--- config.mk ---
export PLATFORM = ihp-sg13g2
export DESIGN_NAME = fetch_stage_flat
export DESIGN_NICKNAME = d
export VERILOG_FILES = /design/src/rtl/fetch_stage_if.sv /design/src/rtl/fetch_stage.sv /design/src/flat_wrapper.sv
export SDC_FILE = /design/constraint.sdc
export NUM_CORES = 1
export LEC_CHECK = 0
export BUFFER_PORTS_ARGS = -buffer_cell sg13g2_buf_2
export CAP_MARGIN = 20
export CORE_MARGIN = 25
export CORE_UTILIZATION = 54
export CTS_CLUSTER_SIZE = 6
export DETAILED_ROUTE_END_ITERATION = 16
export PLACE_DENSITY = 0.92
export SETUP_SLACK_MARGIN = 0.05
export SLEW_MARGIN = 20
export SYNTH_ARGS = -nofsm -noshare
export SYNTH_HDL_FRONTEND = slang
export SYNTH_SLANG_ARGS = --single-unit
--- constraint.sdc ---
create_clock -name clk -period 1.4 [get_ports clk]
set_input_delay 0.07 -clock clk [delete_from_list [all_inputs] [get_ports clk]]
set_output_delay 0.07 -clock clk [all_outputs]
set_load 0.01 [all_outputs]
--- src/rtl/fetch_stage_if.sv ---
// rtl/fetch_stage_if.sv - fetch stage control, instruction-memory port A and IF/ID bundle
interface fetch_stage_if;
  logic       stall;
  logic       flush;
  logic       branch_taken;
  logic [7:0] branch_target;
  logic [7:0] imem_addr;
  logic [7:0] imem_data;
  logic [7:0] if_instr;
  logic [7:0] if_imm;
  logic [7:0] if_pc;
  logic [7:0] if_pc_next;
  logic       if_valid;

  modport master (
    input  stall,
    input  flush,
    input  branch_taken,
    input  branch_target,
    output imem_addr,
    input  imem_data,
    output if_instr,
    output if_imm,
    output if_pc,
    output if_pc_next,
    output if_valid
  );

  modport slave (
    output stall,
    output flush,
    output branch_taken,
    output branch_target,
    input  imem_addr,
    output imem_data,
    input  if_instr,
    input  if_imm,
    input  if_pc,
    input  if_pc_next,
    input  if_valid
  );
endinterface

--- src/rtl/fetch_stage.sv ---
// rtl/fetch_stage.sv - PC owner and 1/2-byte instruction assembler feeding IF/ID
module fetch_stage #(
  parameter logic [7:0] RESET_VECTOR = 8'h00,
  parameter logic [3:0] IMM_OPCODE   = 4'hC
) (
  input  logic             clk,
  input  logic             rst,
  fetch_stage_if.master    fif
);

  typedef enum logic {S_OP, S_IMM} state_t;

  state_t     state_q, state_d;
  logic [7:0] pc_q, pc_d;
  logic [7:0] op_hold_q, op_hold_d;
  logic [7:0] op_pc_q, op_pc_d;
  logic [7:0] if_instr_q, if_instr_d;
  logic [7:0] if_imm_q, if_imm_d;
  logic [7:0] if_pc_q, if_pc_d;
  logic [7:0] if_pc_next_q, if_pc_next_d;
  logic       if_valid_q, if_valid_d;
  logic [7:0] pc_inc;

  assign pc_inc = pc_q + 8'd1;

  always_comb begin
    state_d      = state_q;
    pc_d         = pc_q;
    op_hold_d    = op_hold_q;
    op_pc_d      = op_pc_q;
    if_instr_d   = if_instr_q;
    if_imm_d     = if_imm_q;
    if_pc_d      = if_pc_q;
    if_pc_next_d = if_pc_next_q;
    if_valid_d   = if_valid_q;

    // Redirect dominates: any half-assembled 2-byte instruction is dropped.
    if (fif.branch_taken) begin
      pc_d       = fif.branch_target;
      state_d    = S_OP;
      if_valid_d = 1'b0;
    end else if (fif.flush) begin
      if_valid_d = 1'b0;
    end else if (!fif.stall) begin
      case (state_q)
        S_OP: begin
          pc_d = pc_inc;
          if (fif.imem_data[7:4] == IMM_OPCODE) begin
            op_hold_d  = fif.imem_data;
            op_pc_d    = pc_q;
            if_valid_d = 1'b0;
            state_d    = S_IMM;
          end else begin
            if_instr_d   = fif.imem_data;
            if_imm_d     = 8'h00;
            if_pc_d      = pc_q;
            if_pc_next_d = pc_inc;
            if_valid_d   = 1'b1;
          end
        end
        S_IMM: begin
          if_instr_d   = op_hold_q;
          if_imm_d     = fif.imem_data;
          if_pc_d      = op_pc_q;
          if_pc_next_d = pc_inc;
          if_valid_d   = 1'b1;
          pc_d         = pc_inc;
          state_d      = S_OP;
        end
        default: state_d = S_OP;
      endcase
    end
  end

  always_ff @(posedge clk or negedge rst) begin
    if (!rst) begin
      state_q      <= S_OP;
      pc_q         <= RESET_VECTOR;
      op_hold_q    <= 8'h00;
      op_pc_q      <= 8'h00;
      if_instr_q   <= 8'h00;
      if_imm_q     <= 8'h00;
      if_pc_q      <= 8'h00;
      if_pc_next_q <= 8'h00;
      if_valid_q   <= 1'b0;
    end else begin
      state_q      <= state_d;
      pc_q         <= pc_d;
      op_hold_q    <= op_hold_d;
      op_pc_q      <= op_pc_d;
      if_instr_q   <= if_instr_d;
      if_imm_q     <= if_imm_d;
      if_pc_q      <= if_pc_d;
      if_pc_next_q <= if_pc_next_d;
      if_valid_q   <= if_valid_d;
    end
  end

  assign fif.imem_addr  = pc_q;
  assign fif.if_instr   = if_instr_q;
  assign fif.if_imm     = if_imm_q;
  assign fif.if_pc      = if_pc_q;
  assign fif.if_pc_next = if_pc_next_q;
  assign fif.if_valid   = if_valid_q;

endmodule
--- src/flat_wrapper.sv ---
// flat-port wrapper written by rule: the top's interface ports become plain ports
module fetch_stage_flat 
#(
  parameter logic [7:0] RESET_VECTOR = 8'h00,
  parameter logic [3:0] IMM_OPCODE   = 4'hC
)
  (clk, rst, fif_stall, fif_flush, fif_branch_taken, fif_branch_target, fif_imem_addr, fif_imem_data, fif_if_instr, fif_if_imm, fif_if_pc, fif_if_pc_next, fif_if_valid);
  fetch_stage_if fif_i ();
  input  logic clk;
  input  logic rst;
  input wire logic [$bits(fif_i.stall)-1:0] fif_stall;
  input wire logic [$bits(fif_i.flush)-1:0] fif_flush;
  input wire logic [$bits(fif_i.branch_taken)-1:0] fif_branch_taken;
  input wire logic [$bits(fif_i.branch_target)-1:0] fif_branch_target;
  output wire logic [$bits(fif_i.imem_addr)-1:0] fif_imem_addr;
  input wire logic [$bits(fif_i.imem_data)-1:0] fif_imem_data;
  output wire logic [$bits(fif_i.if_instr)-1:0] fif_if_instr;
  output wire logic [$bits(fif_i.if_imm)-1:0] fif_if_imm;
  output wire logic [$bits(fif_i.if_pc)-1:0] fif_if_pc;
  output wire logic [$bits(fif_i.if_pc_next)-1:0] fif_if_pc_next;
  output wire logic [$bits(fif_i.if_valid)-1:0] fif_if_valid;
  assign fif_i.stall = fif_stall;
  assign fif_i.flush = fif_flush;
  assign fif_i.branch_taken = fif_branch_taken;
  assign fif_i.branch_target = fif_branch_target;
  assign fif_imem_addr = fif_i.imem_addr;
  assign fif_i.imem_data = fif_imem_data;
  assign fif_if_instr = fif_i.if_instr;
  assign fif_if_imm = fif_i.if_imm;
  assign fif_if_pc = fif_i.if_pc;
  assign fif_if_pc_next = fif_i.if_pc_next;
  assign fif_if_valid = fif_i.if_valid;
  fetch_stage #(.RESET_VECTOR(RESET_VECTOR), .IMM_OPCODE(IMM_OPCODE)) u_core (.clk(clk), .rst(rst), .fif(fif_i));
endmodule
**Word level (Yosys, flattened, before mapping)**

Index checks and enable logic that the tools add are counted.

- Equal/unequal tests: 5
- Multiplexer cells: 21
- Bitwise operators: 4
- Reductions and logical operators: 3
- Add/subtract/negate cells: 1

Operators with widths:

| cell | count |
|---|---|
| $pmux 8 s2 | 4 |
| $mux 8 | 7 |
| $add 8x1->8 const B | 1 |
| $mux 1 | 8 |
| $reduce_and 5->1 | 1 |
| $eq 4x4->1 const B | 1 |
| $ne 2x1->1 const B | 2 |
| $not 1->1 | 4 |
| $pmux 1 s2 | 2 |
| $reduce_and 4->1 | 1 |
| $ne 3x1->1 const B | 1 |
| $ne 2x2->1 const B | 1 |
| $reduce_and 2->1 | 1 |

- Output and inout port bits: 41
- Bits in registers: 58
- Bits of input ports: 21

**Depth between registers and ports, before layout**

Gate-level depths: netlist (run 1).

- Depth after elaboration: 6
- Mapped depth: 7
- Depth with buffers taken out: 4

**Worst setup path before layout (run 1)**

OpenSTA, ideal clock, no wires.

- Path type: reg2reg
- From: reg u_core.state_q
- To: reg u_core.op_pc_q[3]
- Buffers on the path: 2
- Data arrival time: 1126 ps
- Clock period less this slack: 1249 ps
- Stages on the path, launching flop included: 7
- Setup slack: 151 ps
- Setup time: 123 ps
- Path through: dfrbpq_1 -> buf_16 -> nor2b_2 -> nand3_1 -> nor4_2 -> buf_8 -> mux2_1

- Word-level cells in the longest chain between the ends: 2

RTL lines:

| element | RTL line | text |
|---|---|---|
| start, declared | fetch_stage.sv:13 | `state_t state_q, state_d;` |
| start signal, assigned | fetch_stage.sv:87 | `state_q <= state_d;` |
| $not 1->1 (no source line) | n/a |  |
| $reduce_and 5->1 (no source line) | n/a |  |
| end signal, assigned | fetch_stage.sv:90 | `op_pc_q <= op_pc_d;` |
| end, declared | fetch_stage.sv:16 | `logic [7:0] op_pc_q, op_pc_d;` |

No other way between the ends.
A chain may end at the register's enable or synchronous reset.

**Final worst setup path (run 1)**

- From: in fif_flush
- To: reg u_core.pc_q[0], in the netlist u_core.fif.imem_addr[0]

- Word-level cells in the longest chain between the ends: 2

RTL lines:

| element | RTL line | text |
|---|---|---|
| start, declared | flat_wrapper.sv:12 | `input wire logic [$bits(fif_i.flush)-1:0] fif_flush;` |
| $ne 2x1->1 (no source line) | n/a |  |
| $reduce_and 2->1 (no source line) | n/a |  |
| end signal, assigned | fetch_stage.sv:88 | `pc_q <= pc_d;` |
| end, declared | fetch_stage.sv:14 | `logic [7:0] pc_q, pc_d;` |

No other way between the ends.

==> flow_metrics.tcl, run 1 <==
set metrics [dict create \
    finish_stage_setup_viols 0 \
    grt_setup_unrepaired "no" \
    cap_viol_max_count 0 \
    drt-vias-per-instance 5.79 \
    dpl_worst_slack_ns 0.150 \
    maxSlewViolCount 0 \
    ff2ff_setup_slack_ns 0.19 \
    post_route_skew_ns 0.00701 \
    timing.setup.critical_path_class "in2reg" \
    largest_net_degree_at_the_start_of_global_routing 17 \
    number_of_synthesis_warnings 1 \
    power.net_switching_w 0.000799 \
    gr-total-overflow 0 \
    cts-buffers-inserted 17 \
    post_synth_inst_count 206 \
    drt_total_wl_mm 9.41 \
    power.clock.fraction_pct 29.8 \
    detailed_place_hpwl_mm 7.05 \
    first_global_vias 2013 \
    place_congestion 0.499 \
    worstSkewPairLatency_ns 0.33 \
    drt_first_pass_iters 4 \
    finalHoldViolCount 0 \
    timing.slew.headroom_pct 90.5 \
    final.setup.worst_slack_ns 0.182 \
    hold_class "in2reg" \
    drv_fanout 1 \
    yosys-top-cells-area "sg13g2_dfrbpq_1 (59%), sg13g2_mux2_1 (21%), sg13g2_xor2_1 (2.7%), sg13g2_o21ai_1 (2.3%), sg13g2_nand2_1 (2.1%)" \
    antenna_violating_nets_post_route 0 \
    post_route_cells_drive_above_1_share_pct 26.5 \
    placed_area_um2 5430 \
    finish.net_count 338 \
    grtUsageTotal_pct 6.23 \
    worst-endpoint-arrival_ns 1.42 \
    tritoncts "done" \
    clock_tree.buffer_depth 2 \
    worst-path-max-fanout 8 \
    most-common-layout-cells "sg13g2_buf_2 (64), sg13g2_dfrbpq_1 (58), sg13g2_mux2_1 (57), sg13g2_buf_1 (23), sg13g2_buf_8 (17)" \
    cell_internal_pwr_w 0.00372 \
    coreArea_um2 8490 \
    switching_share_pct 17.7 \
    worstSetupEndpoint "u_core.fif.imem_addr[0]" \
    synth.net_count 227 \
    synth.ff_latch_count 58 \
    end_kind "register" \
    relative_contribution_of_combinational_cells_to_total_power_pct 11.5 \
    io-pin-count 62 \
    timing.final.crit_share_pct 87.0 \
    die-area_um2 20900 \
    seq_power_share_pct 58.7 \
    tightestPinTransition_ns 0.238 \
    area_leader_netlist "sg13g2_dfrbpq_1" \
    floorplan.die.height_um 144 \
    failed_checks "fanout limit" \
    status "finished with violations" \
    starting_density_pct 56.7 \
    final_common_cell "sg13g2_buf_2" \
    setup-tns-final_ns 0 \
    antenna_violations_before_repair 0 \
    port-buffer-count 61 \
    floorplan.tapcells 0 \
    netlist_area_before_placement_um2 4820 \
    drt_drc_violations_left 0 \
    floorplan.rows 24 \
    layout.cell_area.non_filler_um2 6130 \
    final_period_minus_worst_setup_slack_ns 1.22 \
    vdd_drop_max_uv 5340 \
    regToRegEndpoint "u_core.fif.if_pc_next[1]" \
    finish.utilization_pct 72.2 \
    yosys.cell_types.count 25 \
    via_count 1857 \
    h-tree-depth 4 \
    route.detailed.wl_per_inst_um 29.3 \
    rr_worst_depth 7 \
    power.static_leakage_nw 204 \
    cts.clk_slew.worst_paths_ns 0.03 \
    clk_root_buffer_cell "sg13g2_buf_4" \
    crit_start "fif_flush" \
    clock_sink_total 58 \
    r2r-start "u_core.state_q" \
    crit_required_ns 1.60 \
    antenna_cells_inserted 0 \
    startpoint_type "input pin" \
    die_w_um 144 \
    drtIter0Drc 151 \
    area_delta_synth_final_pct 27.4 \
    grt_pass1_wl_mm 14.3 \
    p_per_area_nw_per_um2 737 \
    avgSynthCellArea_um2 23.4 \
    maximum_operating_frequency_mhz 821 \
    synth.top_cell.area_share_pct 59.0 \
    synth_sequential_area_ratio_pct 59.0 \
]
[cells in the mapped netlist]
| master | instances |
|---|---|
| sg13g2_nor2_1 | 3 |
| sg13g2_o21ai_1 | 12 |
| sg13g2_nor2b_1 | 2 |
| sg13g2_buf_8 | 1 |
| sg13g2_nor4_2 | 1 |
| sg13g2_inv_1 | 2 |
| sg13g2_xnor2_1 | 6 |
| sg13g2_or2_1 | 2 |
| sg13g2_nor2b_2 | 1 |
| sg13g2_nor3_1 | 2 |
| sg13g2_dfrbpq_1 | 58 |
| sg13g2_nand3_1 | 5 |
| sg13g2_a21oi_1 | 1 |
| sg13g2_a21o_1 | 1 |
| sg13g2_buf_2 | 3 |
| sg13g2_nand3b_1 | 1 |
| sg13g2_nand4_1 | 3 |
| sg13g2_buf_16 | 1 |
| sg13g2_and2_1 | 10 |
| sg13g2_buf_1 | 8 |
| sg13g2_nand2b_1 | 2 |
| sg13g2_mux2_1 | 57 |
| sg13g2_nand2_1 | 14 |
| sg13g2_xor2_1 | 9 |
| sg13g2_and4_1 | 1 |
[worst max-delay path, cell delays in order]
cell and delay (ns):
sg13g2_dlygate4sd3_1 0.37, sg13g2_buf_2 0.11, sg13g2_nor2_1 0.12, sg13g2_buf_1 0.20, sg13g2_xnor2_1 0.13, sg13g2_o21ai_1 0.06, sg13g2_dlygate4sd3_1 0.37
[registers in the layout, indices dropped and copies added, names as in the netlist]
signal                 count
u_core.op_hold_q           8
u_core.fif.imem_addr       8
u_core.op_pc_q             8
u_core.fif.if_pc_next      8
u_core.fif.if_pc           8
u_core.fif.if_valid        1
u_core.fif.if_imm          8
u_core.state_q             1
u_core.fif.if_instr        8
[repair_timing]
action / CTS / global route
hold endpoints to repair: 14 / 0
endpoints found under the setup margin: 0 / 16
hold buffers: 16 / 0
resized for setup: 0 / 1
setup buffers: 0 / 1
[power by group through the flow]
stage	clock network [W]	logic (W)	registers, W
3_5_place_dp	0	0.000499	0.00267
3_3_place_gp	0	0.000484	0.00266
5_1_grt	0.00145	0.000571	0.00268
2_1_floorplan	0	0.000213	0.00268
6_report	0.00134	0.000520	0.00265
4_1_cts	0.00137	0.000532	0.00266
[logic make-up after synthesis]
kind of cell | count (synthesis) | synth area share, %
flops | 58 | 59.0
buf+inv | 15 | 3.43
mux | 57 | 21.5
xor+xnor | 15 | 4.52
simple gates | 47 | 8.85
compound gates | 14 | 2.71
[routing by layer]
| layer | wire, µm | global-route usage, % |
|---|---|---|
| Metal2 | 5420 | 16.4 |
| Metal3 | 3870 | 9.29 |
| Metal4 | 117 | 0.0430 |
| Metal5 | 0 | 0 |
[layout make-up]
type | count | area (µm²)
sequential | 58 | 2840
fill | 335 | 2360
multi-input combinational | 133 | 1810
timing repair buffer | 105 | 1050
clock buffer | 17 | 392
clock inverter | 6 | 32.7
inverter | 2 | 10.9
[through the flow]
step | std cells | total power (W) | hold slack (ns)
finish | 321 | 0.00452 | 0.0232
global route | 321 | 0.00470 | 0.00844
detailed placement | 281 | 0.00317 | 0.238
floorplan | 206 | 0.00290 | 0.128
CTS | 320 | 0.00455 | 0.0114
global placement | 281 | 0.00315 | 0.224
[worst min path at each step]
| stage | from | end | cells after the start |
|---|---|---|---|
| after global routing | fif_imem_data[6] | u_core.fif.if_imm[6] | 3 |
| after floorplan | fif_flush | u_core.fif.if_valid | 1 |
| after global placement | fif_flush | u_core.fif.if_valid | 2 |
| after detailed placement | fif_branch_target[6] | u_core.fif.imem_addr[6] | 3 |
| final | fif_imem_data[6] | u_core.fif.if_imm[6] | 3 |
| after CTS | fif_imem_data[6] | u_core.fif.if_imm[6] | 3 |
Power figures use the tool's default switching activity.
==> inputs of run 2 (changes only) <==
--- a/config.mk
+++ b/config.mk
@@ -7,6 +7,7 @@
 export LEC_CHECK = 0
 export BUFFER_PORTS_ARGS = -buffer_cell sg13g2_buf_2
 export CAP_MARGIN = 20
+export CORE_ASPECT_RATIO = 1.1
 export CORE_MARGIN = 25
 export CORE_UTILIZATION = 54
 export CTS_CLUSTER_SIZE = 6
==> run 2 against run 1 <==
  * The flow still finishes with violations (fanout limit)
  * Flip-flop and latch count did not move
  * Power barely moved
  * Routed wire length fell by 1.9%
  * Die area barely moved
  * Clock skew fell by 0.0043 ns
  * Maximum frequency fell by 3.3%
  * Critical endpoint is now u_core.fif.if_instr[5]
  * Largest cell class unchanged
==> flow_metrics.tcl, run 2 (synthesis results as in run 1) <==
set metrics [dict create \
    port-buffer-count 61 \
    drt_total_wl_mm 9.23 \
    place.detailed.instances 284 \
    crit_start "u_core.state_q" \
    tightestPinTransition_ns 0.315 \
    grt_pass1_wl_mm 14.2 \
    final_period_minus_worst_setup_slack_ns 1.26 \
    timing.setup.critical_path_class "reg2reg" \
    die_w_um 140 \
    grt_setup_unrepaired "no" \
    finish.net_count 342 \
    placed_area_um2 5440 \
    tritoncts "done" \
    floorplan.tapcells 0 \
    clock_sink_total 58 \
    clk_root_buffer_cell "sg13g2_buf_4" \
    timing.slew.headroom_pct 87.4 \
    drtIter0Drc 118 \
    cap_viol_max_count 0 \
    timing.final.crit_share_pct 90.0 \
    drv_fanout 1 \
    ff2ff_setup_slack_ns 0.14 \
    hold_class "in2reg" \
    first_global_vias 1995 \
    largest_net_degree_at_the_start_of_global_routing 17 \
    crit_required_ns 1.61 \
    h-tree-depth 4 \
    layout.cell_area.non_filler_um2 6160 \
    via_count 1900 \
    vdd_drop_max_uv 5200 \
    p_per_area_nw_per_um2 734 \
    antenna_cells_inserted 0 \
    post_route_cells_drive_above_1_share_pct 25.8 \
    starting_density_pct 57.1 \
    antenna_violating_nets_post_route 0 \
    coreArea_um2 8440 \
    status "finished with violations" \
    finish.cell_count_without_fillers 325 \
    route.detailed.wl_per_inst_um 28.4 \
    finish_stage_setup_viols 0 \
    worst-endpoint-arrival_ns 1.47 \
    cts.clk_slew.worst_paths_ns 0.03 \
    regToRegEndpoint "u_core.fif.if_instr[5]" \
    post-cts-setup-buffers 0 \
    gr-total-overflow 0 \
    r2r-start "u_core.state_q" \
    worst-path-max-fanout 8 \
    post_route_skew_ns 0.00270 \
    drt_first_pass_iters 4 \
    worstSkewPairLatency_ns 0.32 \
    drt_drc_violations_left 0 \
    finalHoldViolCount 0 \
    most-common-layout-cells "sg13g2_buf_2 (65), sg13g2_dfrbpq_1 (58), sg13g2_mux2_1 (57), sg13g2_buf_1 (26), sg13g2_dlygate4sd3_1 (18)" \
    drt-vias-per-instance 5.85 \
    worstSetupEndpoint "u_core.fif.if_instr[5]" \
    cts_repair_resize_count 0 \
    floorplan.rows 25 \
    cts-buffers-inserted 17 \
    detailed_place_hpwl_mm 6.86 \
    io-pin-count 62 \
    maxSlewViolCount 0 \
    floorplan.die.height_um 149 \
    die-area_um2 20900 \
    clock_tree.buffer_depth 2 \
    power.static_leakage_nw 196 \
    setup-tns-final_ns 0 \
    startpoint_type "register" \
    final_common_cell "sg13g2_buf_2" \
    rr_worst_depth 5 \
    area_delta_synth_final_pct 27.9 \
    grtUsageTotal_pct 6.49 \
    place_congestion 0.499 \
    maximum_operating_frequency_mhz 794 \
    num-fill-cells 339 \
    failed_checks "fanout limit" \
    end_kind "register" \
    antenna_violations_before_repair 0 \
]
[run 2: what timing repair did]
| item | in CTS | in global routing |
|---|---|---|
| setup endpoints to repair | 0 | 0 |
| hold buffers | 18 | 0 |
| hold endpoints to repair | 19 | 0 |
[run 2: power breakdown]
group	switching [W]	total [W]	internal [W]
combinational	0.000220	0.000521	0.000301
sequential	0.000107	0.00266	0.00255
clock	0.000469	0.00134	0.000871
total	0.000796	0.00452	0.00372
[run 2: area by class of cell]
class,count,area [µm²],share of cell area (%)
clock inverter,6,32.7,0.530
inverter,2,10.9,0.177
clock buffer,17,392,6.36
sequential,58,2840,46.1
multi-input combinational,133,1810,29.4
timing repair buffer,109,1070,17.4
[run 2: worst max-delay path: stages (launching register included)]
cell             delay, ns
sg13g2_dfrbpq_1       0.18
sg13g2_nor2b_2        0.07
sg13g2_nand3_1        0.21
sg13g2_nand3b_1       0.23
sg13g2_buf_1          0.24
sg13g2_mux2_1         0.21
[run 2: per-stage QoR]
step | setup slack [ns] | hold WS [ns] | util (%) | total power (W)
detailed placement | 0.117 | 0.237 | 64.5 | 0.00317
global route | 0.0714 | 0.000525 | 73.0 | 0.00471
CTS | 0.138 | 0.00911 | 73.0 | 0.00456
finish | 0.140 | 0.0208 | 73.0 | 0.00452
floorplan | 0.151 | 0.128 | - | 0.00290
global placement | 0.209 | 0.227 | 64.5 | 0.00315
[run 2: how the worst min path moves through the flow]
stage	from	end	slack, ns	cells after the start
6_report	fif_imem_data[5]	u_core.fif.if_imm[5]	0.02	3
5_1_grt	fif_imem_data[7]	u_core.fif.if_imm[7]	0.0005	3
4_1_cts	fif_imem_data[5]	u_core.fif.if_imm[5]	0.009	3
3_5_place_dp	fif_branch_target[5]	u_core.fif.imem_addr[5]	0.24	3
3_3_place_gp	fif_flush	u_core.fif.if_valid	0.23	2
2_1_floorplan	fif_flush	u_core.fif.if_valid	0.13	1
[run 2: metal layers]
layer / GRT usage [%] / routed length (µm) / vias up
Metal1: - / - / 997
Metal2: 17.7 / 5030 / 856
Metal5: 0 / 0 / -
Metal4: 0.180 / 410 / 0
Metal3: 9.15 / 3780 / 47
